<file path="src/rtl/dbg_pin_router_if.sv">
// Debug pin router bus bundle: candidate pin pairs and the debug slave lines.
// The router takes the slave modport; pads and the slave take the master side.
interface dbg_pin_router_if #(
  parameter int NPAIR = 5
);
  logic [NPAIR-1:0] pin_scl_i;
  logic [NPAIR-1:0] pin_sda_i;
  logic [NPAIR-1:0] pin_scl_oe;
  logic [NPAIR-1:0] pin_sda_oe;
  logic             slv_scl_o;
  logic             slv_sda_o;
  logic             slv_scl_i;
  logic             slv_sda_i;

  modport master (
    output pin_scl_i, pin_sda_i, slv_scl_o, slv_sda_o,
    input  pin_scl_oe, pin_sda_oe, slv_scl_i, slv_sda_i
  );

  modport slave (
    input  pin_scl_i, pin_sda_i, slv_scl_o, slv_sda_o,
    output pin_scl_oe, pin_sda_oe, slv_scl_i, slv_sda_i
  );
endinterface

</file>
<file path="src/rtl/dbg_pin_router.sv">
// Debug pin router: scans NPAIR pin pairs, locks onto the first one showing
// I2C START or UART start-bit activity, and bridges it to the debug slave.
module dbg_pin_router #(
  parameter int NPAIR    = 5,
  parameter int IDX_W    = 3,
  parameter int FLT_N    = 3,
  parameter int TO_W     = 16,
  parameter int TO_CYC   = 48000,
  parameter int UART_MIN = 12
) (
  input  logic               clk,
  input  logic               rstz,
  input  logic               r_en,
  input  logic               r_mode,
  input  logic               r_force,
  input  logic [IDX_W-1:0]   r_fidx,
  input  logic [NPAIR-1:0]   r_pair_en,
  dbg_pin_router_if.slave    bus,
  output logic [IDX_W-1:0]   sel_idx,
  output logic               locked,
  output logic               lock_pls
);
  localparam int NL = 2 * NPAIR;
  localparam int FW = $clog2(FLT_N + 1);
  localparam int UW = $clog2(UART_MIN + 1);

  typedef enum logic [1:0] {IDLE, SCAN, LOCKED} st_t;

  st_t              state, nxt;
  logic [NL-1:0]    pin_in, sy1, sy2, flt;
  logic [FW-1:0]    fcnt [NL];
  logic [NPAIR-1:0] f_scl, f_sda, sda_d;
  logic [UW-1:0]    ucnt [NPAIR];
  logic [NPAIR-1:0] st_i2c, st_uart, st_v;
  logic             det;
  logic [IDX_W-1:0] det_idx, sel_nxt;
  logic             pls_nxt, mode_d, force_d;
  logic             fvalid, sel_scl, sel_sda;
  logic             bus_idle, to_hit;
  logic [TO_W-1:0]  to_cnt;
  logic [NPAIR-1:0] sel_oh, scl_oe_q, sda_oe_q;

  assign pin_in = {bus.pin_sda_i, bus.pin_scl_i};
  assign f_scl  = flt[NPAIR-1:0];
  assign f_sda  = flt[NL-1:NPAIR];

  // 2-FF sync, then a line flips only after FLT_N agreeing samples
  always_ff @(posedge clk) begin
    if (!rstz) begin
      sy1 <= '1;
      sy2 <= '1;
      flt <= '1;
      for (int i = 0; i < NL; i++) fcnt[i] <= '0;
    end else begin
      sy1 <= pin_in;
      sy2 <= sy1;
      for (int i = 0; i < NL; i++) begin
        if (sy2[i] == flt[i]) begin
          fcnt[i] <= '0;
        end else if (fcnt[i] == FW'(FLT_N - 1)) begin
          flt[i]  <= sy2[i];
          fcnt[i] <= '0;
        end else begin
          fcnt[i] <= fcnt[i] + 1'b1;
        end
      end
    end
  end

  // SDA history for edge detect and per-pair RX low-run counters
  always_ff @(posedge clk) begin
    if (!rstz) begin
      sda_d <= '1;
      for (int i = 0; i < NPAIR; i++) ucnt[i] <= '0;
    end else begin
      sda_d <= f_sda;
      for (int i = 0; i < NPAIR; i++) begin
        if (f_sda[i])
          ucnt[i] <= '0;
        else if (ucnt[i] != UW'(UART_MIN))
          ucnt[i] <= ucnt[i] + 1'b1;
      end
    end
  end

  // Per-pair start qualifiers; lowest enabled index wins
  always_comb begin
    st_uart = '0;
    det     = 1'b0;
    det_idx = '0;
    for (int i = 0; i < NPAIR; i++)
      st_uart[i] = ~f_sda[i] & (ucnt[i] == UW'(UART_MIN - 1));
    for (int i = NPAIR - 1; i >= 0; i--) begin
      if (st_v[i]) begin
        det     = 1'b1;
        det_idx = IDX_W'(i);
      end
    end
  end

  assign st_i2c   = sda_d & ~f_sda & f_scl;
  assign st_v     = (r_mode ? st_uart : st_i2c) & r_pair_en;
  assign fvalid   = {1'b0, r_fidx} < (IDX_W + 1)'(NPAIR);
  assign sel_scl  = f_scl[sel_idx];
  assign sel_sda  = f_sda[sel_idx];
  assign bus_idle = sel_scl & sel_sda & bus.slv_scl_o & bus.slv_sda_o;
  assign to_hit   = to_cnt >= TO_W'(TO_CYC - 1);

  // Next state, selected pair and lock pulse
  always_comb begin
    nxt     = state;
    sel_nxt = sel_idx;
    pls_nxt = 1'b0;
    if (!r_en) begin
      nxt = IDLE;
    end else begin
      unique case (state)
        IDLE: begin
          nxt = SCAN;
          if (r_force && fvalid) begin
            nxt     = LOCKED;
            sel_nxt = r_fidx;
            pls_nxt = 1'b1;
          end
        end
        SCAN: begin
          if (r_force) begin
            if (fvalid) begin
              nxt     = LOCKED;
              sel_nxt = r_fidx;
              pls_nxt = 1'b1;
            end
          end else if (det) begin
            nxt     = LOCKED;
            sel_nxt = det_idx;
            pls_nxt = 1'b1;
          end
        end
        LOCKED: begin
          if (r_mode != mode_d) begin
            nxt = SCAN;
          end else if (r_force) begin
            if (!fvalid) begin
              nxt = SCAN;
            end else if (r_fidx != sel_idx) begin
              sel_nxt = r_fidx;
              pls_nxt = 1'b1;
            end
          end else if (force_d || !r_pair_en[sel_idx] || to_hit) begin
            nxt = SCAN;
          end
        end
        default: nxt = IDLE;
      endcase
    end
  end

  // State register and lock status
  always_ff @(posedge clk) begin
    if (!rstz) begin
      state    <= IDLE;
      sel_idx  <= '0;
      lock_pls <= 1'b0;
      mode_d   <= r_mode;
      force_d  <= 1'b0;
    end else begin
      state    <= nxt;
      sel_idx  <= sel_nxt;
      lock_pls <= pls_nxt;
      mode_d   <= r_mode;
      force_d  <= r_force;
    end
  end

  // Idle-bus timeout counter, saturating
  always_ff @(posedge clk) begin
    if (!rstz)
      to_cnt <= '0;
    else if (state != LOCKED || !bus_idle || pls_nxt)
      to_cnt <= '0;
    else if (to_cnt != '1)
      to_cnt <= to_cnt + 1'b1;
  end

  assign sel_oh = NPAIR'(1) << sel_nxt;

  // Registered open-drain enables, cleared on the same edge as release
  always_ff @(posedge clk) begin
    if (!rstz || nxt != LOCKED) begin
      scl_oe_q <= '0;
      sda_oe_q <= '0;
    end else begin
      scl_oe_q <= sel_oh & {NPAIR{~bus.slv_scl_o}};
      sda_oe_q <= r_mode ? '0 : sel_oh & {NPAIR{~bus.slv_sda_o}};
    end
  end

  assign locked         = (state == LOCKED);
  assign bus.pin_scl_oe = scl_oe_q;
  assign bus.pin_sda_oe = sda_oe_q;
  assign bus.slv_scl_i  = locked ? sel_scl : 1'b1;
  assign bus.slv_sda_i  = locked ? sel_sda : 1'b1;
endmodule

</file>
<file path="src/flat_wrapper.sv">
// flat-port wrapper written by rule: the top's interface ports become plain ports
module dbg_pin_router_flat 
#(
  parameter int NPAIR    = 5,
  parameter int IDX_W    = 3,
  parameter int FLT_N    = 3,
  parameter int TO_W     = 16,
  parameter int TO_CYC   = 48000,
  parameter int UART_MIN = 12
)
  (clk, rstz, r_en, r_mode, r_force, r_fidx, r_pair_en, sel_idx, locked, lock_pls, bus_pin_scl_i, bus_pin_sda_i, bus_slv_scl_o, bus_slv_sda_o, bus_pin_scl_oe, bus_pin_sda_oe, bus_slv_scl_i, bus_slv_sda_i);
  dbg_pin_router_if #(.NPAIR(NPAIR)) bus_i ();
  input  logic clk;
  input  logic rstz;
  input  logic r_en;
  input  logic r_mode;
  input  logic r_force;
  input  logic [IDX_W-1:0] r_fidx;
  input  logic [NPAIR-1:0] r_pair_en;
  output logic [IDX_W-1:0] sel_idx;
  output logic locked;
  output logic lock_pls;
  input wire logic [$bits(bus_i.pin_scl_i)-1:0] bus_pin_scl_i;
  input wire logic [$bits(bus_i.pin_sda_i)-1:0] bus_pin_sda_i;
  input wire logic [$bits(bus_i.slv_scl_o)-1:0] bus_slv_scl_o;
  input wire logic [$bits(bus_i.slv_sda_o)-1:0] bus_slv_sda_o;
  output wire logic [$bits(bus_i.pin_scl_oe)-1:0] bus_pin_scl_oe;
  output wire logic [$bits(bus_i.pin_sda_oe)-1:0] bus_pin_sda_oe;
  output wire logic [$bits(bus_i.slv_scl_i)-1:0] bus_slv_scl_i;
  output wire logic [$bits(bus_i.slv_sda_i)-1:0] bus_slv_sda_i;
  assign bus_i.pin_scl_i = bus_pin_scl_i;
  assign bus_i.pin_sda_i = bus_pin_sda_i;
  assign bus_i.slv_scl_o = bus_slv_scl_o;
  assign bus_i.slv_sda_o = bus_slv_sda_o;
  assign bus_pin_scl_oe = bus_i.pin_scl_oe;
  assign bus_pin_sda_oe = bus_i.pin_sda_oe;
  assign bus_slv_scl_i = bus_i.slv_scl_i;
  assign bus_slv_sda_i = bus_i.slv_sda_i;
  dbg_pin_router #(.NPAIR(NPAIR), .IDX_W(IDX_W), .FLT_N(FLT_N), .TO_W(TO_W), .TO_CYC(TO_CYC), .UART_MIN(UART_MIN)) u_core (.clk(clk), .rstz(rstz), .r_en(r_en), .r_mode(r_mode), .r_force(r_force), .r_fidx(r_fidx), .r_pair_en(r_pair_en), .bus(bus_i), .sel_idx(sel_idx), .locked(locked), .lock_pls(lock_pls));
endmodule
</file>
<file path="config.mk">
export PLATFORM = ihp-sg13g2
export DESIGN_NAME = dbg_pin_router_flat
export DESIGN_NICKNAME = d
export VERILOG_FILES = /design/src/rtl/dbg_pin_router_if.sv /design/src/rtl/dbg_pin_router.sv /design/src/flat_wrapper.sv
export SDC_FILE = /design/constraint.sdc
export NUM_CORES = 1
export LEC_CHECK = 0
export ABC_AREA = 1
export BUFFER_PORTS_ARGS = -buffer_cell sg13g2_buf_2
export CAP_MARGIN = 0
export CORE_AREA = 25 25 220 223
export DETAILED_ROUTE_END_ITERATION = 7
export DIE_AREA = 0 0 245 248
export GPL_TIMING_DRIVEN = 0
export HOLD_SLACK_MARGIN = 0.05
export PLACE_DENSITY_LB_ADDON = 0.1
export SYNTH_ARGS = -nofsm -noshare
export SYNTH_HDL_FRONTEND = slang
export SYNTH_SLANG_ARGS = --single-unit
</file>
<file path="constraint.sdc">
create_clock -name clk -period 1.68 [get_ports clk]
set_input_delay 0.336 -clock clk [delete_from_list [all_inputs] [get_ports clk]]
set_output_delay 0.336 -clock clk [all_outputs]
set_load 0.01 [all_outputs]
</file>
<file path="ihp-sg13g2_excerpts/config.mk">
# Excerpt of ihp-sg13g2/config.mk
# The design's config.mk overrides what is set with ?=.
export DONT_USE_CELLS += \
sg13g2_lgcp_1 \
sg13g2_sighold \
sg13g2_slgcp_1 \
sg13g2_dfrbp_2
export CORE_MARGIN ?= 17.5
export PLACE_DENSITY ?= 0.65
export MIN_ROUTING_LAYER    ?= Metal2
export MAX_ROUTING_LAYER    ?= Metal5
</file>
<file path="ihp-sg13g2_excerpts/tech.lef">
# Excerpt of ihp-sg13g2/lef/sg13g2_tech.lef
LAYER Metal2
  TYPE ROUTING ;
  DIRECTION VERTICAL ;
  PITCH 0.48 ;
  WIDTH 0.20 ;
END Metal2
LAYER Metal3
  TYPE ROUTING ;
  DIRECTION HORIZONTAL ;
  PITCH 0.42 ;
  WIDTH 0.20 ;
END Metal3
LAYER Metal4
  TYPE ROUTING ;
  DIRECTION VERTICAL ;
  PITCH 0.48 ;
  WIDTH 0.20 ;
END Metal4
LAYER Metal5
  TYPE ROUTING ;
  DIRECTION HORIZONTAL ;
  PITCH 0.42 ;
  WIDTH 0.20 ;
END Metal5
# Excerpt of ihp-sg13g2/lef/sg13g2_stdcell.lef
SITE CoreSite
  CLASS CORE ;
  SIZE 0.48 BY 3.78 ;
END CoreSite
</file>
<file path="ihp-sg13g2_excerpts/setRC.tcl">
# Excerpt of ihp-sg13g2/setRC.tcl
# kohm/um and pF/um, for estimates until the routed wires are extracted.
set_layer_rc -layer Metal2 -resistance 2.53519E-03 -capacitance 1.69121E-04
set_layer_rc -layer Metal3 -resistance 1.54329E-03 -capacitance 1.82832E-04
set_layer_rc -layer Metal4 -resistance 6.31424E-04 -capacitance 1.66454E-04
set_layer_rc -layer Metal5 -resistance 6.84051E-04 -capacitance 8.57431E-05
set_wire_rc -signal -resistance 2.07259E-03 -capacitance 1.73072E-04
set_wire_rc -clock -resistance 2.48603E-03 -capacitance 1.44812E-04
</file>
<file path="ihp-sg13g2_excerpts/cells.lib">
/* Parts of the Liberty data used for synthesis and timing (excerpt, values as in the source).
   Cells: for some kinds of gate, the type with the most total area after synthesis (run 1). Some
   cells of the worst setup path after synthesis (run 1) are included. Delay tables are given for
   some arcs of that path, cut to the rows and columns near its slews and loads. Of an arc's
   conditions, only those that set its delay on the path are kept. The other tables are samples, cut
   to their first index points. Everything else is left out. */
/* ihp-sg13g2/lib/sg13g2_stdcell_typ_1p20V_25C.lib */
library (sg13g2_stdcell_typ_1p20V_25C) {
  delay_model : table_lookup;
  capacitive_load_unit (1,pf);
  leakage_power_unit : "1pW";
  time_unit : "1ns";
  voltage_unit : "1V";
  nom_temperature : 25;
  nom_voltage : 1.2;
  operating_conditions (sg13g2_stdcell_typ_1p20V_25C) {
    process : 1;
    temperature : 25;
    voltage : 1.2;
  }
  lu_table_template (TIMING_DELAY_7x7ds1) {
    variable_1 : input_net_transition;
    variable_2 : total_output_net_capacitance;
  }
  power_lut_template (passive_POWER_7x1ds1) {
    variable_1 : input_transition_time;
  }
  cell (sg13g2_a21oi_1) {
    area : 9.072;
    cell_leakage_power : 114.477;
    pin (Y) {
      direction : "output";
      function : "!((A1*A2)+B1)";
    }
    pin (A1) {
      direction : "input";
      capacitance : 0.00301392;
    }
    pin (A2) {
      direction : "input";
      capacitance : 0.00304949;
    }
    pin (B1) {
      direction : "input";
      capacitance : 0.00287829;
    }
  }
  cell (sg13g2_a21oi_2) {
    area : 14.5152;
    pin (Y) {
      direction : "output";
      function : "!((A1*A2)+B1)";
      timing () {
        related_pin : "B1";
        timing_sense : negative_unate;
        timing_type : combinational;
        when : "(A1 * !A2)";
        cell_rise (TIMING_DELAY_7x7ds1) {
          index_1 ("0.0186, 0.0966, 0.174");
          index_2 ("0.001, 0.0468, 0.078");
          values ( \
            "0.0401992, 0.177198, 0.267732", \
            "0.0660543, 0.212434, 0.303201", \
            "0.0811689, 0.246335, 0.338157" \
          );
        }
      }
    }
    pin (A1) {
      direction : "input";
      capacitance : 0.00581304;
    }
    pin (A2) {
      direction : "input";
      capacitance : 0.00608028;
    }
    pin (B1) {
      direction : "input";
      capacitance : 0.00564011;
    }
  }
  cell (sg13g2_buf_8) {
    area : 23.5872;
    pin (X) {
      direction : "output";
      function : "A";
      timing () {
        related_pin : "A";
        timing_sense : positive_unate;
        timing_type : combinational;
        cell_fall (TIMING_DELAY_7x7ds1) {
          index_1 ("0.0186, 0.0966, 0.174, 0.3294");
          index_2 ("0.001, 0.1872, 0.312");
          values ( \
            "0.0630408, 0.128584, 0.164302", \
            "0.100198, 0.166951, 0.202729", \
            "0.124937, 0.193854, 0.229647", \
            "0.160674, 0.234479, 0.270332" \
          );
        }
      }
    }
    pin (A) {
      direction : "input";
      capacitance : 0.00856578;
    }
  }
  cell (sg13g2_dfrbpq_1) {
    area : 48.9888;
    cell_leakage_power : 510.516;
    pin (Q) {
      direction : "output";
      function : "IQ";
    }
    pin (CLK) {
      direction : "input";
      capacitance : 0.00276968;
      internal_power () {
        rise_power (passive_POWER_7x1ds1) {
          index_1 ("0.0186, 0.0966");
          values ( \
            "0.0110468, 0.0106605" \
          );
        }
      }
    }
    pin (D) {
      direction : "input";
      capacitance : 0.00141962;
    }
    pin (RESET_B) {
      direction : "input";
      capacitance : 0.00508666;
    }
    ff (IQ,IQN) {
      clear : "RESET_B'";
      clocked_on : "CLK";
      next_state : "D";
    }
  }
  cell (sg13g2_inv_1) {
    area : 5.4432;
    cell_leakage_power : 63.0032;
    pin (Y) {
      direction : "output";
      function : "!(A)";
    }
    pin (A) {
      direction : "input";
      capacitance : 0.00286745;
    }
  }
  cell (sg13g2_inv_4) {
    area : 10.8864;
    pin (Y) {
      direction : "output";
      function : "!(A)";
      timing () {
        related_pin : "A";
        timing_sense : negative_unate;
        timing_type : combinational;
        cell_rise (TIMING_DELAY_7x7ds1) {
          index_1 ("0.0186, 0.0966, 0.174");
          index_2 ("0.001, 0.0936");
          values ( \
            "0.01671, 0.0844096", \
            "0.031066, 0.126824", \
            "0.0379709, 0.16034" \
          );
        }
      }
    }
    pin (A) {
      direction : "input";
      capacitance : 0.0112211;
    }
  }
  cell (sg13g2_nand2_1) {
    area : 7.2576;
    cell_leakage_power : 81.2456;
    pin (Y) {
      direction : "output";
      function : "!(A*B)";
    }
    pin (A) {
      direction : "input";
      capacitance : 0.00288593;
    }
    pin (B) {
      direction : "input";
      capacitance : 0.00297812;
    }
  }
  cell (sg13g2_nand2_2) {
    area : 10.8864;
    pin (Y) {
      direction : "output";
      function : "!(A*B)";
      timing () {
        related_pin : "B";
        timing_sense : negative_unate;
        timing_type : combinational;
        cell_rise (TIMING_DELAY_7x7ds1) {
          index_1 ("0.0186, 0.0966, 0.174");
          index_2 ("0.001, 0.0468, 0.078");
          values ( \
            "0.0246127, 0.0903247, 0.133784", \
            "0.0487727, 0.133504, 0.17829", \
            "0.0611994, 0.168046, 0.21761" \
          );
        }
      }
    }
    pin (A) {
      direction : "input";
      capacitance : 0.00559162;
    }
    pin (B) {
      direction : "input";
      capacitance : 0.00571313;
    }
  }
  cell (sg13g2_nand2b_1) {
    area : 9.072;
    pin (Y) {
      direction : "output";
      function : "!(!A_N*B)";
      timing () {
        related_pin : "B";
        timing_sense : negative_unate;
        timing_type : combinational;
        cell_rise (TIMING_DELAY_7x7ds1) {
          index_1 ("0.0186, 0.0966, 0.174");
          index_2 ("0.001, 0.0234");
          values ( \
            "0.0261567, 0.0904872", \
            "0.0523392, 0.133828", \
            "0.0661732, 0.168479" \
          );
        }
      }
    }
    pin (A_N) {
      direction : "input";
      capacitance : 0.00224218;
    }
    pin (B) {
      direction : "input";
      capacitance : 0.00302537;
    }
  }
  cell (sg13g2_nand3_1) {
    area : 9.072;
    pin (Y) {
      direction : "output";
      function : "!(A*B*C)";
      timing () {
        related_pin : "A";
        timing_sense : negative_unate;
        timing_type : combinational;
        cell_fall (TIMING_DELAY_7x7ds1) {
          index_1 ("0.0186, 0.0966, 0.174");
          index_2 ("0.001, 0.0234");
          values ( \
            "0.0439296, 0.180243", \
            "0.0694206, 0.217081", \
            "0.0856332, 0.252329" \
          );
        }
      }
    }
    pin (A) {
      direction : "input";
      capacitance : 0.00287977;
    }
    pin (B) {
      direction : "input";
      capacitance : 0.00300949;
    }
    pin (C) {
      direction : "input";
      capacitance : 0.00297917;
    }
  }
  cell (sg13g2_nor2_1) {
    area : 7.2576;
    cell_leakage_power : 82.9235;
    pin (Y) {
      direction : "output";
      function : "!(A+B)";
    }
    pin (A) {
      direction : "input";
      capacitance : 0.00304068;
    }
    pin (B) {
      direction : "input";
      capacitance : 0.00291906;
    }
  }
  cell (sg13g2_nor2b_2) {
    area : 12.7008;
    pin (Y) {
      direction : "output";
      function : "!(A+!B_N)";
      timing () {
        related_pin : "A";
        timing_sense : negative_unate;
        timing_type : combinational;
        cell_rise (TIMING_DELAY_7x7ds1) {
          index_1 ("0.0186, 0.0966");
          index_2 ("0.001, 0.0468");
          values ( \
            "0.0307219, 0.166918", \
            "0.0513053, 0.202243" \
          );
        }
      }
    }
    pin (A) {
      direction : "input";
      capacitance : 0.00567165;
    }
    pin (B_N) {
      direction : "input";
      capacitance : 0.00268047;
    }
  }
}
</file>
==> Yosys cells after proc, flatten, opt, wreduce, memory -nomap -nowiden <==
Memory sizes are Yosys's and may differ from the RTL's.
Cells that the tools add are included.
Widths: inputs -> output; s select.
{ "totals": {"register_bits": 69, "latch_bits": 0, "ramBits": 40, "rom_bits": 0, "out_inout_bits": 17, "wordCells": 409, "n_memories": 2} }
{ "memory_table": {"columns": ["memory", "words", "word_bits", "rd", "rd_ports_with_merged_regs", "write_ports", "line", "source"], "rows": [
  ["u_core.fcnt", 10, 2, 10, 0, 10, "dbg_pin_router.sv:31", "logic [FW-1:0] fcnt [NL];"],
  ["u_core.ucnt", 5, 4, 5, 0, 5, "dbg_pin_router.sv:33", "logic [UW-1:0] ucnt [NPAIR];"]
]} }
{ "classes": {"n_addsub": 16, "multipliers": 0, "div_mod_pow": 0, "magnitude_cmp": 3, "n_eq_ne": 37, "n_shift": 1, "mux": 235, "n_bitwise": 72, "n_reduce_logical": 22} }
{ "ops": {"columns": ["op", "count"], "rows": [
  ["$mux 1", 165],
  ["$mux 2", 39],
  ["$mux 3", 14],
  ["$mux 4", 10],
  ["$or 1x1->1", 40],
  ["$and 5x5->5", 5],
  ["$eq 2x2->1 const B", 11],
  ["$add 2x1->2 const B", 10],
  ["$add 4x1->4 const B", 5],
  ["$eq 4x4->1 const B", 5],
  ["$ne 4x4->1 const B", 5],
  ["$reduce_and 2->1", 10],
  ["$not 1->1", 18],
  ["$add 16x1->16 const B", 1],
  ["$ge 16x16->1 const B", 1],
  ["$ne 16x16->1 const B", 1],
  ["$eq 1x1->1", 10],
  ["$bmux 1 s3", 3],
  ["$pmux 3 s3", 1],
  ["$and 1x1->1", 8],
  ["$pmux 2 s3", 1],
  ["$logic_or 1x1->1", 5],
  ["$mux 5", 1],
  ["$not 5->5", 1],
  ["other kinds (12)", 16]
]} }

==> Longest topological paths before layout <==
Gate-level depths: netlist (run 1).
{ "depth": {"depth_word": 17, "ltp_mapped": 16} }

==> Worst setup path after synthesis (run 1) <==
OpenSTA, ideal clock, no wires.
{ "synth_path": {"kind": "in2reg", "startpoint": "input port r_mode", "endpoint": "register u_core.to_cnt[9]", "arrival_ns": 1.222, "required_time_ns": 1.559, "slack_ns": 0.337, "cell_stages": 15, "path_buffers": 2, "path_cell_list": "buf_8 > inv_4 > nand2_2 > nand2b_1 > inv_1 > nand2_2 > nand2_2 > nor2b_2 > nand3_1 > nand3_1 > nand2b_2 > nand2_2 > nand2_2 > buf_8 > a21oi_2"} }
{ "synth_between": {"elab_chain_cells": 13, "word_cells_on_any_way": 15, "cone_classes": "eq/ne (1); mux (11); bitwise (1); reduce/logical (2)"} }
{ "synth_rtl": {"columns": ["item", "line", "source"], "rows": [
  ["start: declaration", "flat_wrapper.sv:16", "input logic r_mode;"],
  ["$mux 5", "dbg_pin_router.sv:102", "assign st_v = (r_mode ? st_uart : st_i2c) & r_pair_en;"],
  ["$and 5x5->5", "dbg_pin_router.sv:102", null],
  ["$mux 1 (5 in series)", "dbg_pin_router.sv:94", "if (st_v[i]) begin"],
  ["$mux 1", "dbg_pin_router.sv:133", "end else if (det) begin"],
  ["$mux 1", "dbg_pin_router.sv:127", "if (r_force) begin"],
  ["$pmux 1 s3 (*)", "dbg_pin_router.sv:117", "unique case (state)"],
  ["$mux 1 (*)", "dbg_pin_router.sv:114", "if (!r_en) begin"],
  ["$logic_or 1x1->1 (*)", "dbg_pin_router.sv:179", "else if (state != LOCKED || !bus_idle || pls_nxt)"],
  ["$reduce_or 2->1 (no source line) (*)", null, null],
  ["end signal: assignment", "dbg_pin_router.sv:182", "to_cnt <= to_cnt + 1'b1;"],
  ["end: declaration", "dbg_pin_router.sv:40", "logic [TO_W-1:0] to_cnt;"]
]} }
Every way passes the cells marked *; elsewhere a longest branch is shown, timed or not.
A chain may end at the register's enable or synchronous reset.

==> Final worst setup path (run 1) <==
{ "layout_path": {"startpoint": "register u_core.sel_idx[1]", "endpoint": "output port bus_slv_sda_i"} }
{ "layout_between": {"elab_chain_cells": 3} }
{ "layout_rtl": {"columns": ["item", "line", "source"], "rows": [
  ["start: declaration", "dbg_pin_router.sv:19", "output logic [IDX_W-1:0] sel_idx,"],
  ["start signal: assignment", "dbg_pin_router.sv:168", "sel_idx <= sel_nxt;"],
  ["$bmux 1 s3", "dbg_pin_router.sv:105", "assign sel_sda = f_sda[sel_idx];"],
  ["$mux 1 (implied by the code)", "dbg_pin_router.sv:105", null],
  ["$mux 1", "dbg_pin_router.sv:202", "assign bus.slv_sda_i = locked ? sel_sda : 1'b1;"],
  ["end: declaration", "flat_wrapper.sv:30", "output wire logic [$bits(bus_i.slv_sda_i)-1:0] bus_slv_sda_i;"]
]} }
No other way between the ends. The select of a mux whose other input is x is not followed.

==> Use of the excerpt's cells after synthesis (run 1) <==
{ "synth_cells_by_type": {"columns": ["cell", "count", "total_area_um2"], "rows": [
  ["dfrbpq_1", 109, 5339.8],
  ["nand2_1", 68, 493.5],
  ["nor2_1", 51, 370.1],
  ["inv_1", 65, 353.8],
  ["a21oi_1", 38, 344.7],
  ["nand3_1", 37, 335.7],
  ["nand2b_1", 30, 272.2],
  ["a21oi_2", 11, 159.7],
  ["nand2_2", 13, 141.5],
  ["buf_8", 3, 70.8],
  ["nor2b_2", 2, 25.4],
  ["inv_4", 1, 10.9],
  ["other types (19)", 137, 1398.8],
  ["all cells", 565, 9316.9]
]} }

==> Cell delays on the worst setup path before layout (run 1) <==
OpenSTA, ideal clock, no wires.
{ "synth_path_start": {"kind": "in2reg", "input_arrival_ns": 0.3360} }
{ "synth_arcs": {"columns": ["cell", "arc", "edges", "input_slew_ns", "load_pF", "arc_delay_ns", "out_arrival_ns"], "rows": [
  ["buf_8", "A->X", "fall->fall", 0.0000, 0.0315, 0.0649, 0.4009],
  ["inv_4", "A->Y", "fall->rise", 0.0267, 0.0218, 0.0341, 0.4349],
  ["nand2_2", "B->Y", "rise->fall", 0.0311, 0.0029, 0.0416, 0.4765],
  ["nand2b_1", "B->Y", "fall->rise", 0.0255, 0.0029, 0.0341, 0.5106],
  ["inv_1", "A->Y", "rise->fall", 0.0277, 0.0055, 0.0332, 0.5438],
  ["nand2_2", "B->Y", "fall->rise", 0.0250, 0.0088, 0.0380, 0.5819],
  ["nand2_2", "A->Y", "rise->fall", 0.0327, 0.0114, 0.0553, 0.6371],
  ["nor2b_2", "A->Y", "fall->rise", 0.0486, 0.0058, 0.0536, 0.6907],
  ["nand3_1", "A->Y", "rise->fall", 0.0475, 0.0085, 0.1006, 0.7913],
  ["nand3_1", "A->Y", "fall->rise", 0.0985, 0.0057, 0.0672, 0.8585],
  ["nand2b_2", "B->Y", "rise->fall", 0.0524, 0.0055, 0.0474, 0.9059],
  ["nand2_2", "A->Y", "fall->rise", 0.0356, 0.0087, 0.0365, 0.9424],
  ["nand2_2", "A->Y", "rise->fall", 0.0308, 0.0333, 0.1044, 1.0468],
  ["buf_8", "A->X", "fall->fall", 0.1191, 0.0549, 0.1269, 1.1737],
  ["a21oi_2", "B1->Y", "fall->rise", 0.0390, 0.0014, 0.0482, 1.2219]
]} }
{ "synth_capture": {"arrival_ns": 1.2219, "required_time_ns": 1.5592, "slack_ns": 0.3373} }

==> implementation parameters, run 1 <==
Parameter                              Value

Placement
  Number of buffer cells added on primary ports    40
  Instance area at placement    approximately 0.011 sq mm
  Final estimated routing congestion in global placement    roughly 0.48
  Dpl hpwl    between 10000 and 15000 microns
  Placement-stage worst setup slack    -0.259 ns
  Post-Place Cells    ~720

Floorplanning
  Area of the placeable core    0.0375 sq mm
  Starting utilization of the core area    between 20% and 30%
  Number of rows created at floorplan    slightly above 50
  Area of the die    0.0608 sq mm
  Die span in y    approximately 250 microns
  Ports    between 40 and 50
  Tap cell instance count    0
  Die boundary width    between 200 and 250 microns

Global route
  Largest net degree at the start of global routing    17
  Global-route wire length before repair    roughly 26000 microns
  Gr ovfl total    0
  Number of global-route vias before repair    4000
  Combined global-route utilization of all metal layers    roughly 3.8%
  Antenna violations before repair    0

Routing
  Routed vias/inst    between 5 and 6
  DRC errors left    0
  DRC violation total after the first TritonRoute iteration    roughly 130
  Detailed Route WL    between 15000 and 20000 microns
  Number of iterations in the first detailed-routing pass    4
  Average routed wire per standard cell    ~22 microns
  Number of vias after detailed routing    roughly 3800
  Antenna Nets Post-Route    0

Timing
  Tightest slew margin relative to the limit    between 80 and 90%
  Final WS setup    roughly 0.16 ns
  Final period utilization    90.7%
  Number of slew-limit violations in the final report    0
  Hold Violations, Final    0
  Number of max-fanout violations in the final report    1
  Unrepaired setup endpoints after global routing    true
  Worst-margin pin slew    about 0.26 ns
  Highest attainable clock frequency    roughly 660 MHz
  Final TNS setup    0 ns
  Final number of setup-violating endpoints    0
  Final min period    between 1.5 and 2 ns
  Fin Clk Skew    around 0.014 ns

CTS
  Total CTS buffers    17
  Clock transition at the registers of the reported paths    around 0.030 ns
  Buffers from clock root to sink, at most    2
  Later-pin clock latency in the skew report    roughly 0.3 ns
  CTS tree    done
  Total number of H-tree levels    4
  Number of sinks driven by the clock tree    about 110
  Buffer type at the clock tree root    sg13g2_buf_8

Yosys
  Gate count of the mapped netlist    565
  Flops & latches, synth    ~110
  Warnings, synthesis    2
  Portion of the post-synthesis area used by sequential elements    between 50% and 60%
  Synthesized area per cell    16.5 sq um
  Netlist Area Pre-Place    around 0.0093 sq mm
  Unique cell type count in the Yosys netlist    31

Status
  Violations in the final reports    max-fanout violations
  Run status    finished with violations

Critical path
  Required time of the critical path    between 1 and 1.5 ns
  Slowest cell on the critical path    sg13g2_dfrbpq_1
  Endpoint kind of the worst setup timing path    primary output
  Cells along the critical path    buf_4, buf_4, inv_4, a21oi_1, o21ai_1, nand3_1, nand3_1, buf_2
  Category of the critical setup timing path    flop to primary output
  Family of cells with the greatest summed delay on the critical path    buffers and inverters
  Arrival time of the worst setup path    between 1 and 1.5 ns
  Highest cell delay on the worst timing path    0.19 ns
  Startpoint kind of the worst setup timing path    flop
  Peak fanout along the critical path    8
  Combined buffer and inverter count along the critical path    4

Cells and area
  Filler Cell Count    2498
  Number of diodes added for antenna fixing    0
  Area Growth Syn to Fin    22.3%
  Number of nets in the layout    about 770
  Post-route design area    roughly 0.011 sq mm
  Final cell count without fillers    748
  Proportion of layout cells with a drive suffix above 1    about 15%

Hold path
  Min-delay worst type    input port to flop

Job
  Maxcap violations    0

Power
  Total power    5.82 mW
  LEAKAGE    1680 nW
  Cell area power density    between 500 and 600 mW/mm^2
  Largest voltage drop on the vdd net    8930 uV
## cells in the final DEF (no fill, tap or decap), drive strengths merged
master / count
nand2b: 31
o21ai: 25
nand3b: 9
nor2: 58
dfrbpq: 109
a21oi: 49
nand4: 2
inv: 74
nor2b: 15
and2: 2
tiehi: 109
nor3: 39
xor2: 4
nand2: 81
a22oi: 2
xnor2: 12
nand3: 37
buf: 84
a221oi: 1
nor4: 4
and3: 1
## final timing paths
check	slack, ns	endpoint	startpoint	cells after the start
worst max-delay path	0.16	bus_slv_sda_i	u_core.sel_idx[1]$_SDFF_PN0_	8
worst min-delay path	0.14	u_core.mode_d$_DFF_P_	r_mode	1
worst min register to register	0.25	u_core.fcnt[0][4]$_SDFF_PN0_	u_core.fcnt[0][4]$_SDFF_PN0_	1
worst max register to register	0.21	u_core.to_cnt[13]$_SDFFE_PP0P_	u_core.to_cnt[2]$_SDFFE_PP0P_	12
## logic make-up after synthesis
group           after synthesis  share of synthesized area, %
other cells                   1                        0.0779
xor+xnor                     16                          2.49
compound gates               77                          8.24
flops                       109                          57.3
buf+inv                      83                          5.92
simple gates                279                          26.0
## metal layers
layer   track usage [%]  vias to the layer above  wire length (microns)
Metal1                -                     2174                      -
Metal5                0                        -                      0
Metal2             9.16                     1582                   8900
Metal4                0                        0                    257
Metal3             6.24                       35                   7300
## worst reg2reg max path: cells and delay by family (launching register included)
family          cells  stage delay (ns)
buf+inv             2             0.21
compound gates      1             0.07
simple gates        9             0.88
flops               1             0.21
## flip-flops by register name, indices dropped and copies added (netlist names)
register	flops
u_core.force_d	1
u_core.sda_d	5
u_core.state	2
u_core.bus.pin_sda_oe	5
u_core.lock_pls	1
u_core.sy2	10
u_core.bus.pin_scl_oe	5
u_core.sy1	10
u_core.fcnt	20
u_core.ucnt	20
u_core.to_cnt	16
u_core.sel_idx	3
u_core.flt	10
u_core.mode_d	1
## Yosys cell counts (all sizes together)
master,count,share of area [%]
nand3b,9,1.2
and3,1,0.14
a22oi,2,0.23
and2,2,0.19
nand3,37,3.6
a221oi,1,0.16
xnor2,12,1.9
o21ai,25,2.4
dfrbpq,109,57
nand4,2,0.23
buf,12,1.6
nor4,4,0.47
a21oi,49,5.4
nor2,58,4.8
inv,71,4.3
nand2,81,6.8
tiehi,1,0.078
nor2b,15,1.5
xor2,4,0.62
nand2b,31,3.1
nor3,39,3.9
## power breakdown
group / internal [mW] / total [mW] / switching, mW
clock: 1.43 / 2.16 / 0.726
combinational: 0.0718 / 0.194 / 0.122
sequential: 3.46 / 3.47 / 0.0114
## layout make-up
type	count	area (sq um)	share of cell area, %
tie	109	791	6.94
timing repair buffer	55	524	4.60
clock buffer	17	749	6.58
buffer	12	151	1.32
inverter	71	405	3.55
clock inverter	3	16.3	0.143
sequential	109	5340	46.9
multi-input combinational	372	3420	30.0
## repair_timing
action,in CTS,in global routing
endpoints found under the setup margin,10,26
hold buffers,0,0
pin swaps,2,6
setup buffers,1,5
resized for setup,3,7
## metrics by stage
step                hold slack, ns  util (%)
finish                       0.140      30.4
global route                 0.113      30.4
CTS                          0.101      30.2
detailed placement           0.246      28.1
global placement             0.242      27.9
floorplan                    0.235         -
Power figures use the tool's default switching activity.
==> run 2: changes to the inputs <==
==> constraint.sdc (replaced) <==
create_clock -name clk -period 1.68 [get_ports clk]
set_input_delay 0.084 -clock clk [delete_from_list [all_inputs] [get_ports clk]]
set_output_delay 0.084 -clock clk [all_outputs]
set_load 0.01 [all_outputs]
==> run 2 against run 1 <==
Against the previous run:
- the run still ends with max-fanout violations unresolved
- setup slack better by 0.037 ns
- clock power hardly changed
- flip-flop and latch count stayed put
- register-to-register slack worse by 0.02 ns
- critical endpoint is now u_core.bus.pin_sda_oe[4]$_SDFF_PP0_
==> implementation parameters, run 2 (synthesized netlist as in run 1, its figures left out) <==
Parameter                              Value

Critical path
  Endpoint kind of the worst setup timing path    flop
  Startpoint kind of the worst setup timing path    flop
  Required time of the critical path    roughly 1.9 ns
  Worst reg2reg path endpoint    u_core.bus.pin_sda_oe[4]$_SDFF_PP0_
  Category of the critical setup timing path    flop to flop
  Worst-case reg-to-reg path depth    12
  Arrival time of the worst setup path    1.66 ns
  Setup slack, reg-to-reg    slightly below 0.2 ns
  Peak fanout along the critical path    8
  Worst r2r src    u_core.sel_idx[1]$_SDFF_PN0_

Global route
  Number of global-route vias before repair    4065
  Gr ovfl total    0
  Combined global-route utilization of all metal layers    under 10%
  Largest net degree at the start of global routing    17
  Global-route wire length before repair    26400 microns
  Antenna violations before repair    0

CTS
  Buffers from clock root to sink, at most    2
  Total CTS buffers    17
  Later-pin clock latency in the skew report    0.30 ns
  Buffer type at the clock tree root    sg13g2_buf_8
  Total number of H-tree levels    4
  Number of sinks driven by the clock tree    around 110
  Clock transition at the registers of the reported paths    approximately 0.030 ns
  CTS tree    done

Timing
  Final period utilization    approximately nine tenths
  Highest attainable clock frequency    ~670 MHz
  Hold_ws    between 0.08 and 0.09 ns
  Worst-margin pin slew    ~0.26 ns
  Hold Violations, Final    0
  Number of slew-limit violations in the final report    0
  Fin Clk Skew    approximately 0.014 ns
  Final number of setup-violating endpoints    0
  Final min period    between 1 and 1.5 ns
  Tightest slew margin relative to the limit    between 80% and 90%
  Unrepaired setup endpoints after global routing    true
  Number of max-fanout violations in the final report    1

Hold path
  Hold Crit Depth    3
  Min-delay worst type    input port to flop
  Destination of the worst hold path    u_core.fcnt[0][12]$_SDFF_PN0_
  Start point of the worst hold path    rstz

Floorplanning
  Ports    42
  Tap cell instance count    0
  Number of rows created at floorplan    approximately 50
  Die boundary width    245 microns
  Area of the placeable core    between 0.03 and 0.04 sq mm
  Die span in y    248 microns
  Area of the die    ~0.061 sq mm
  Starting utilization of the core area    about 25%

Cells and area
  Proportion of layout cells with a drive suffix above 1    between 10 and 15%
  Area Growth Syn to Fin    24.8%
  Number of diodes added for antenna fixing    0
  Filler Cell Count    approximately 2500
  Number of nets in the layout    between 700 and 800
  Commonest non-fill, non-tap cells in the layout    sg13g2_dfrbpq_1, sg13g2_tiehi, sg13g2_nand2_1, sg13g2_inv_1, sg13g2_nor2_1
  Largest registers    u_core.fcnt (20), u_core.ucnt (20), u_core.to_cnt (16)

Routing
  Number of iterations in the first detailed-routing pass    4
  Detailed Route WL    ~17000 microns
  Average routed wire per standard cell    around 22 microns
  DRC violation total after the first TritonRoute iteration    between 100 and 150
  Antenna Nets Post-Route    0
  Number of vias after detailed routing    approximately 3800
  Routed vias/inst    between 5 and 6
  Amount of wire on Metal4 after detailed routing    approximately 250 microns
  DRC errors left    0
  Metal2 routed wirelength after detailed routing    roughly 9000 microns
  Total length of routed Metal3 wires    approximately 7300 microns

Status
  Violations in the final reports    max-fanout violations
  Run status    finished with violations

Power
  Cell area power density    between 500 and 600 mW/mm^2
  Total power    between 5 and 6 mW
  LEAKAGE    approximately 1700 nW
  Largest voltage drop on the vdd net    about 8900 uV

Placement
  Number of buffer cells added on primary ports    40
  Final estimated routing congestion in global placement    roughly 0.48
  Dpl hpwl    roughly 13000 microns

Job
  Maxcap violations    0
==> run 2: cell count changes in the layout (fill, tap and decap cells not counted) <==
cell,previous run,this run
sg13g2_buf_4,7,6
sg13g2_buf_2,40,41
sg13g2_dlygate4sd3_1,0,15
sg13g2_inv_4,2,1
sg13g2_inv_2,4,5
==> run 2: routing by layer <==
layer | GRT usage [%] | part of all wire [%]
Metal5 | 0 | 0
Metal4 | 0 | 1.5
Metal2 | 9.26 | 54
Metal3 | 6.23 | 44
==> run 2: through the flow <==
step           std cells  util, %  setup slack [ns]  cell area (sq um)  TNS, ns
6_report             763     31.0             0.193              11600        0
5_1_grt              763     31.0           -0.0127              11600  -0.0153
4_1_cts              758     30.8           0.00614              11600        0
3_5_place_dp         722     28.1            -0.259              10500    -1.98
3_3_place_gp         713     27.9            0.0596              10500        0
2_1_floorplan        673        -             0.474              10100        0
==> run 2: critical path, stage by stage, from the launching register on <==
cell and delay (ns):
sg13g2_dfrbpq_1 0.18, sg13g2_buf_4 0.08, sg13g2_buf_2 0.11, sg13g2_nor2_1 0.12, sg13g2_a21oi_1 0.11, sg13g2_nor3_1 0.16
sg13g2_nand2_1 0.11, sg13g2_nand2_1 0.05, sg13g2_nand2_1 0.07, sg13g2_nand2_1 0.07, sg13g2_nand3_1 0.12, sg13g2_buf_4 0.11
sg13g2_nor2_1 0.07
==> run 2: what timing repair did <==
action | CTS | global route
hold buffers | 15 | 0
hold endpoints to repair | 22 | 0
setup endpoints to repair | 8 | 24
gates resized for setup | 2 | 6
pin swaps | 2 | 7
setup buffers | 1 | 5
==> run 2: final cells by class <==
cell class | instances | area [sq um] | area share [%]
Clock buffer | 17 | 749 | 6.44
Tie cell | 109 | 791 | 6.80
Clock inverter | 3 | 16.3 | 0.140
Sequential cell | 109 | 5340 | 45.9
Inverter | 71 | 401 | 3.45
Timing Repair Buffer | 70 | 764 | 6.57
Multi-Input combinational cell | 372 | 3420 | 29.4
Buffer | 12 | 151 | 1.29
==> run 2: worst max-delay path by stage <==
stage,slack (ns),cells past startpoint,start,end
5_1_grt,-0.01,12,u_core.sel_idx[1]$_SDFF_PN0_,u_core.bus.pin_sda_oe[4]$_SDFF_PP0_
4_1_cts,0.006,12,u_core.to_cnt[2]$_SDFFE_PP0P_,u_core.to_cnt[13]$_SDFFE_PP0P_
3_3_place_gp,0.06,8,u_core.state[0]$_SDFF_PN0_,u_core.to_cnt[13]$_SDFFE_PP0P_
3_5_place_dp,-0.26,10,u_core.sel_idx[0]$_SDFF_PN0_,u_core.to_cnt[13]$_SDFFE_PP0P_
2_1_floorplan,0.47,11,u_core.to_cnt[4]$_SDFFE_PP0P_,u_core.to_cnt[3]$_SDFFE_PP0P_
6_report,0.19,12,u_core.sel_idx[1]$_SDFF_PN0_,u_core.bus.pin_sda_oe[4]$_SDFF_PP0_
==> run 2: power by group <==
part	switching [mW]	internal, mW
registers	0.0114	3.46
clock network	0.728	1.43
logic	0.124	0.0899
==> run 3: changes to the inputs <==
--- a/config.mk
+++ b/config.mk
@@ -5,7 +5,6 @@
 export SDC_FILE = /design/constraint.sdc
 export NUM_CORES = 1
 export LEC_CHECK = 0
-export ABC_AREA = 1
 export BUFFER_PORTS_ARGS = -buffer_cell sg13g2_buf_2
 export CAP_MARGIN = 0
 export CORE_AREA = 25 25 220 223
@@ -13,7 +12,7 @@
 export DIE_AREA = 0 0 245 248
 export GPL_TIMING_DRIVEN = 0
 export HOLD_SLACK_MARGIN = 0.05
-export PLACE_DENSITY_LB_ADDON = 0.1
+export PLACE_DENSITY_LB_ADDON = 0.08
 export SYNTH_ARGS = -nofsm -noshare
 export SYNTH_HDL_FRONTEND = slang
 export SYNTH_SLANG_ARGS = --single-unit
==> run 3 against run 2 <==
Against the previous run:
- the flow still finishes with violations (max-fanout violations)
- worst hold slack better by 0.031 ns
- synthesized area is 0.95% higher
- flip-flop and latch count stayed put
- final cell count is 6.0% lower
- via count is 1.2% higher
- critical endpoint is now u_core.bus.pin_sda_oe[3]$_SDFF_PP0_
- largest cell class unchanged
- highest routed layer unchanged
==> implementation parameters, run 3 <==
Parameter                              Value

Timing
  Unrepaired setup endpoints after global routing    false
  Number of max-fanout violations in the final report    1
  Final min period    ~1.6 ns
  Final number of setup-violating endpoints    0
  Highest attainable clock frequency    about 630 MHz
  Number of slew-limit violations in the final report    0
  Fin Clk Skew    ~0.0070 ns
  Hold Violations, Final    0
  Tightest slew margin relative to the limit    roughly nine tenths
  Final WS setup    roughly 0.082 ns
  Worst-margin pin slew    0.269 ns
  Final period utilization    a little over nine tenths

Floorplanning
  Tap cell instance count    0
  Area of the placeable core    approximately 0.037 sq mm
  Ports    42
  Area of the die    between 0.06 and 0.07 sq mm
  Die span in y    248 microns
  Starting utilization of the core area    25.1%
  Number of rows created at floorplan    51
  Die boundary width    around 250 microns

Critical path
  Worst-case reg-to-reg path depth    9
  Peak fanout along the critical path    8
  Worst setup path end    u_core.bus.pin_sda_oe[3]$_SDFF_PP0_
  Arrival time of the worst setup path    around 1.8 ns
  Endpoint kind of the worst setup timing path    flop
  Required time of the critical path    roughly 1.9 ns
  Startpoint kind of the worst setup timing path    input port
  Worst r2r src    u_core.flt[5]$_SDFFE_PN1P_
  Crit. Startpoint    r_mode
  Worst reg2reg path endpoint    u_core.bus.pin_sda_oe[3]$_SDFF_PP0_
  Setup slack, reg-to-reg    0.08 ns
  Category of the critical setup timing path    input port to flop

Hold path
  Min-delay worst type    input port to flop

Routing
  DRC errors left    0
  Number of vias after detailed routing    3894
  Total length of routed Metal3 wires    7870 microns
  Antenna Nets Post-Route    0
  DRC violation total after the first TritonRoute iteration    between 100 and 150
  Routed vias/inst    around 5.4
  Number of iterations in the first detailed-routing pass    4
  Average routed wire per standard cell    approximately 24 microns
  Amount of wire on Metal4 after detailed routing    between 150 and 200 microns
  Detailed Route WL    around 17000 microns
  Metal2 routed wirelength after detailed routing    approximately 9400 microns

Cells and area
  Final cell count without fillers    between 700 and 800
  Area Growth Syn to Fin    24.8%
  Proportion of layout cells with a drive suffix above 1    about an eighth
  Filler Cell Count    2523
  Commonest non-fill, non-tap cells in the layout    sg13g2_tiehi, sg13g2_dfrbpq_1, sg13g2_buf_2
  Number of nets in the layout    approximately 740
  Final Util    31.3%
  Largest registers    u_core.fcnt (20), u_core.ucnt (20), u_core.to_cnt (16)
  Commonest non-fill, non-tap cell in the layout    sg13g2_tiehi
  Number of diodes added for antenna fixing    0
  Area occupied by multi-input gates    around 0.0037 sq mm
  Register cell area after layout    around 0.0053 sq mm

CTS
  Later-pin clock latency in the skew report    0.30 ns
  Total number of H-tree levels    4
  Total CTS buffers    17
  Number of sinks driven by the clock tree    109
  Buffers from clock root to sink, at most    2
  Buffer type at the clock tree root    sg13g2_buf_8
  CTS tree    done
  Clock transition at the registers of the reported paths    about 0.03 ns

Placement
  Post-Place Cells    between 600 and 700
  Dpl hpwl    roughly 14000 microns
  Final estimated routing congestion in global placement    0.497
  Placement-stage worst setup slack    -0.511 ns
  Number of buffer cells added on primary ports    38

Yosys
  Flops & latches, synth    109
  Synth top area cells    sg13g2_dfrbpq_1, sg13g2_nor2_1, sg13g2_nand2b_1
  Gate count of the mapped netlist    approximately 520
  Portion of the post-synthesis area used by sequential elements    a little under three fifths
  Dominant register cell in the synthesized netlist    sg13g2_dfrbpq_1
  Unique cell type count in the Yosys netlist    34
  Synthesized area per cell    18.2 sq um
  Most common cell in the synthesized netlist    sg13g2_dfrbpq_1
  Commonest cells in the synthesized netlist    sg13g2_dfrbpq_1, sg13g2_nor2_1, sg13g2_nand2b_1
  Netlist Area Pre-Place    about 0.0094 sq mm
  Warnings, synthesis    2
  Leading area contributor after synthesis    sg13g2_dfrbpq_1
  Area share of the leading cell type in the synthesized netlist    around 57%

Status
  Violations in the final reports    max-fanout violations
  Run status    finished with violations

Global route
  Global-route wire length before repair    27300 microns
  Antenna violations before repair    0
  Combined global-route utilization of all metal layers    between 3 and 4%
  Number of global-route vias before repair    approximately 4000
  Gr ovfl total    0
  Largest net degree at the start of global routing    17

Power
  LEAKAGE    between 1500 and 2000 nW
  Largest voltage drop on the vdd net    a little over 6000 uV
  Cell area power density    500 mW/mm^2

Job
  Maxcap violations    0
==> run 3: changes by cell type after synthesis, moves of 12 or more <==
cell / previous run / this run
sg13g2_a21oi_1: 38 / 26
sg13g2_nand2_1: 68 / 25
sg13g2_nand2_2: 13 / 0
sg13g2_inv_1: 65 / 31
sg13g2_nor4_1: 4 / 27
sg13g2_xor2_1: 4 / 18
sg13g2_nand3_1: 37 / 20
==> run 3: area by class of cell <==
| cell class | instances | share of cell area [%] |
|---|---|---|
| Sequential cell | 109 | 45.6 |
| Timing Repair Buffer | 73 | 6.11 |
| Multi-Input combinational cell | 350 | 31.3 |
| Buffer | 25 | 2.29 |
| Clock buffer | 17 | 6.39 |
| Inverter | 31 | 1.44 |
| Tie cell | 109 | 6.74 |
| Clock inverter | 3 | 0.139 |
==> run 3: cells by family after synthesis <==
kind of cell           synth area share [%]
multiplexers                           1.20
other                                0.0772
buffers and inverters                  4.51
AO/OA/AOI/OAI                          7.25
XOR/XNOR                               6.17
flip-flops                             56.8
AND/OR/NAND/NOR                        24.0
==> run 3: stage by stage <==
step | cell area (sq um) | TNS [ns] | power, mW | hold WS [ns]
after floorplan | 10200 | 0 | 3.63 | 0.116
final | 11700 | 0 | 5.86 | 0.113
after global placement | 10500 | 0 | 3.69 | 0.221
after global routing | 11700 | 0 | 6.06 | 0.0919
after detailed placement | 10600 | -5.47 | 3.70 | 0.215
after CTS | 11600 | -0.00867 | 5.94 | 0.0824
==> run 3: critical path: stages <==
cell             delay [ns]
sg13g2_buf_2           0.08
sg13g2_buf_16          0.08
sg13g2_buf_2           0.14
sg13g2_buf_4           0.14
sg13g2_buf_1           0.15
sg13g2_nor3_1          0.10
sg13g2_nor4_2          0.19
sg13g2_nand3_1         0.11
sg13g2_buf_2           0.11
sg13g2_a221oi_1        0.23
sg13g2_buf_8           0.14
sg13g2_buf_1           0.14
sg13g2_nor4_1          0.09
==> run 3: how the worst min path moves through the flow <==
stage,from,end,slack [ns],depth (start not counted)
after global placement,r_mode,u_core.mode_d$_DFF_P_,0.22,1
after CTS,bus_slv_sda_o,u_core.bus.pin_sda_oe[4]$_SDFF_PP0_,0.08,4
final,bus_slv_sda_o,u_core.bus.pin_sda_oe[4]$_SDFF_PP0_,0.11,4
after detailed placement,r_mode,u_core.mode_d$_DFF_P_,0.22,1
after global routing,bus_slv_sda_o,u_core.bus.pin_sda_oe[4]$_SDFF_PP0_,0.09,4
after floorplan,r_mode,u_core.mode_d$_DFF_P_,0.12,0
==> run 3: timing repair <==
item,CTS,global route
pin swaps,2,4
gates resized for setup,4,13
hold buffers,12,0
endpoints found under the setup margin,16,16
hold endpoints to repair,12,0
setup buffers,3,8
==> run 3: where the power goes <==
group / internal, mW / switching [mW] / total, mW
logic: 0.0929 / 0.124 / 0.217
registers: 3.46 / 0.0107 / 3.47
clock network: 1.43 / 0.744 / 2.18
==> run 3: metal layers <==
| metal | share of wire (%) | vias up | GRT usage (%) |
|---|---|---|---|
| Metal5 | 0 | - | 0 |
| Metal4 | 0.88 | 0 | 0 |
| Metal3 | 45 | 37 | 6.43 |
| Metal2 | 54 | 1700 | 9.65 |
| Metal1 | - | 2157 | - |
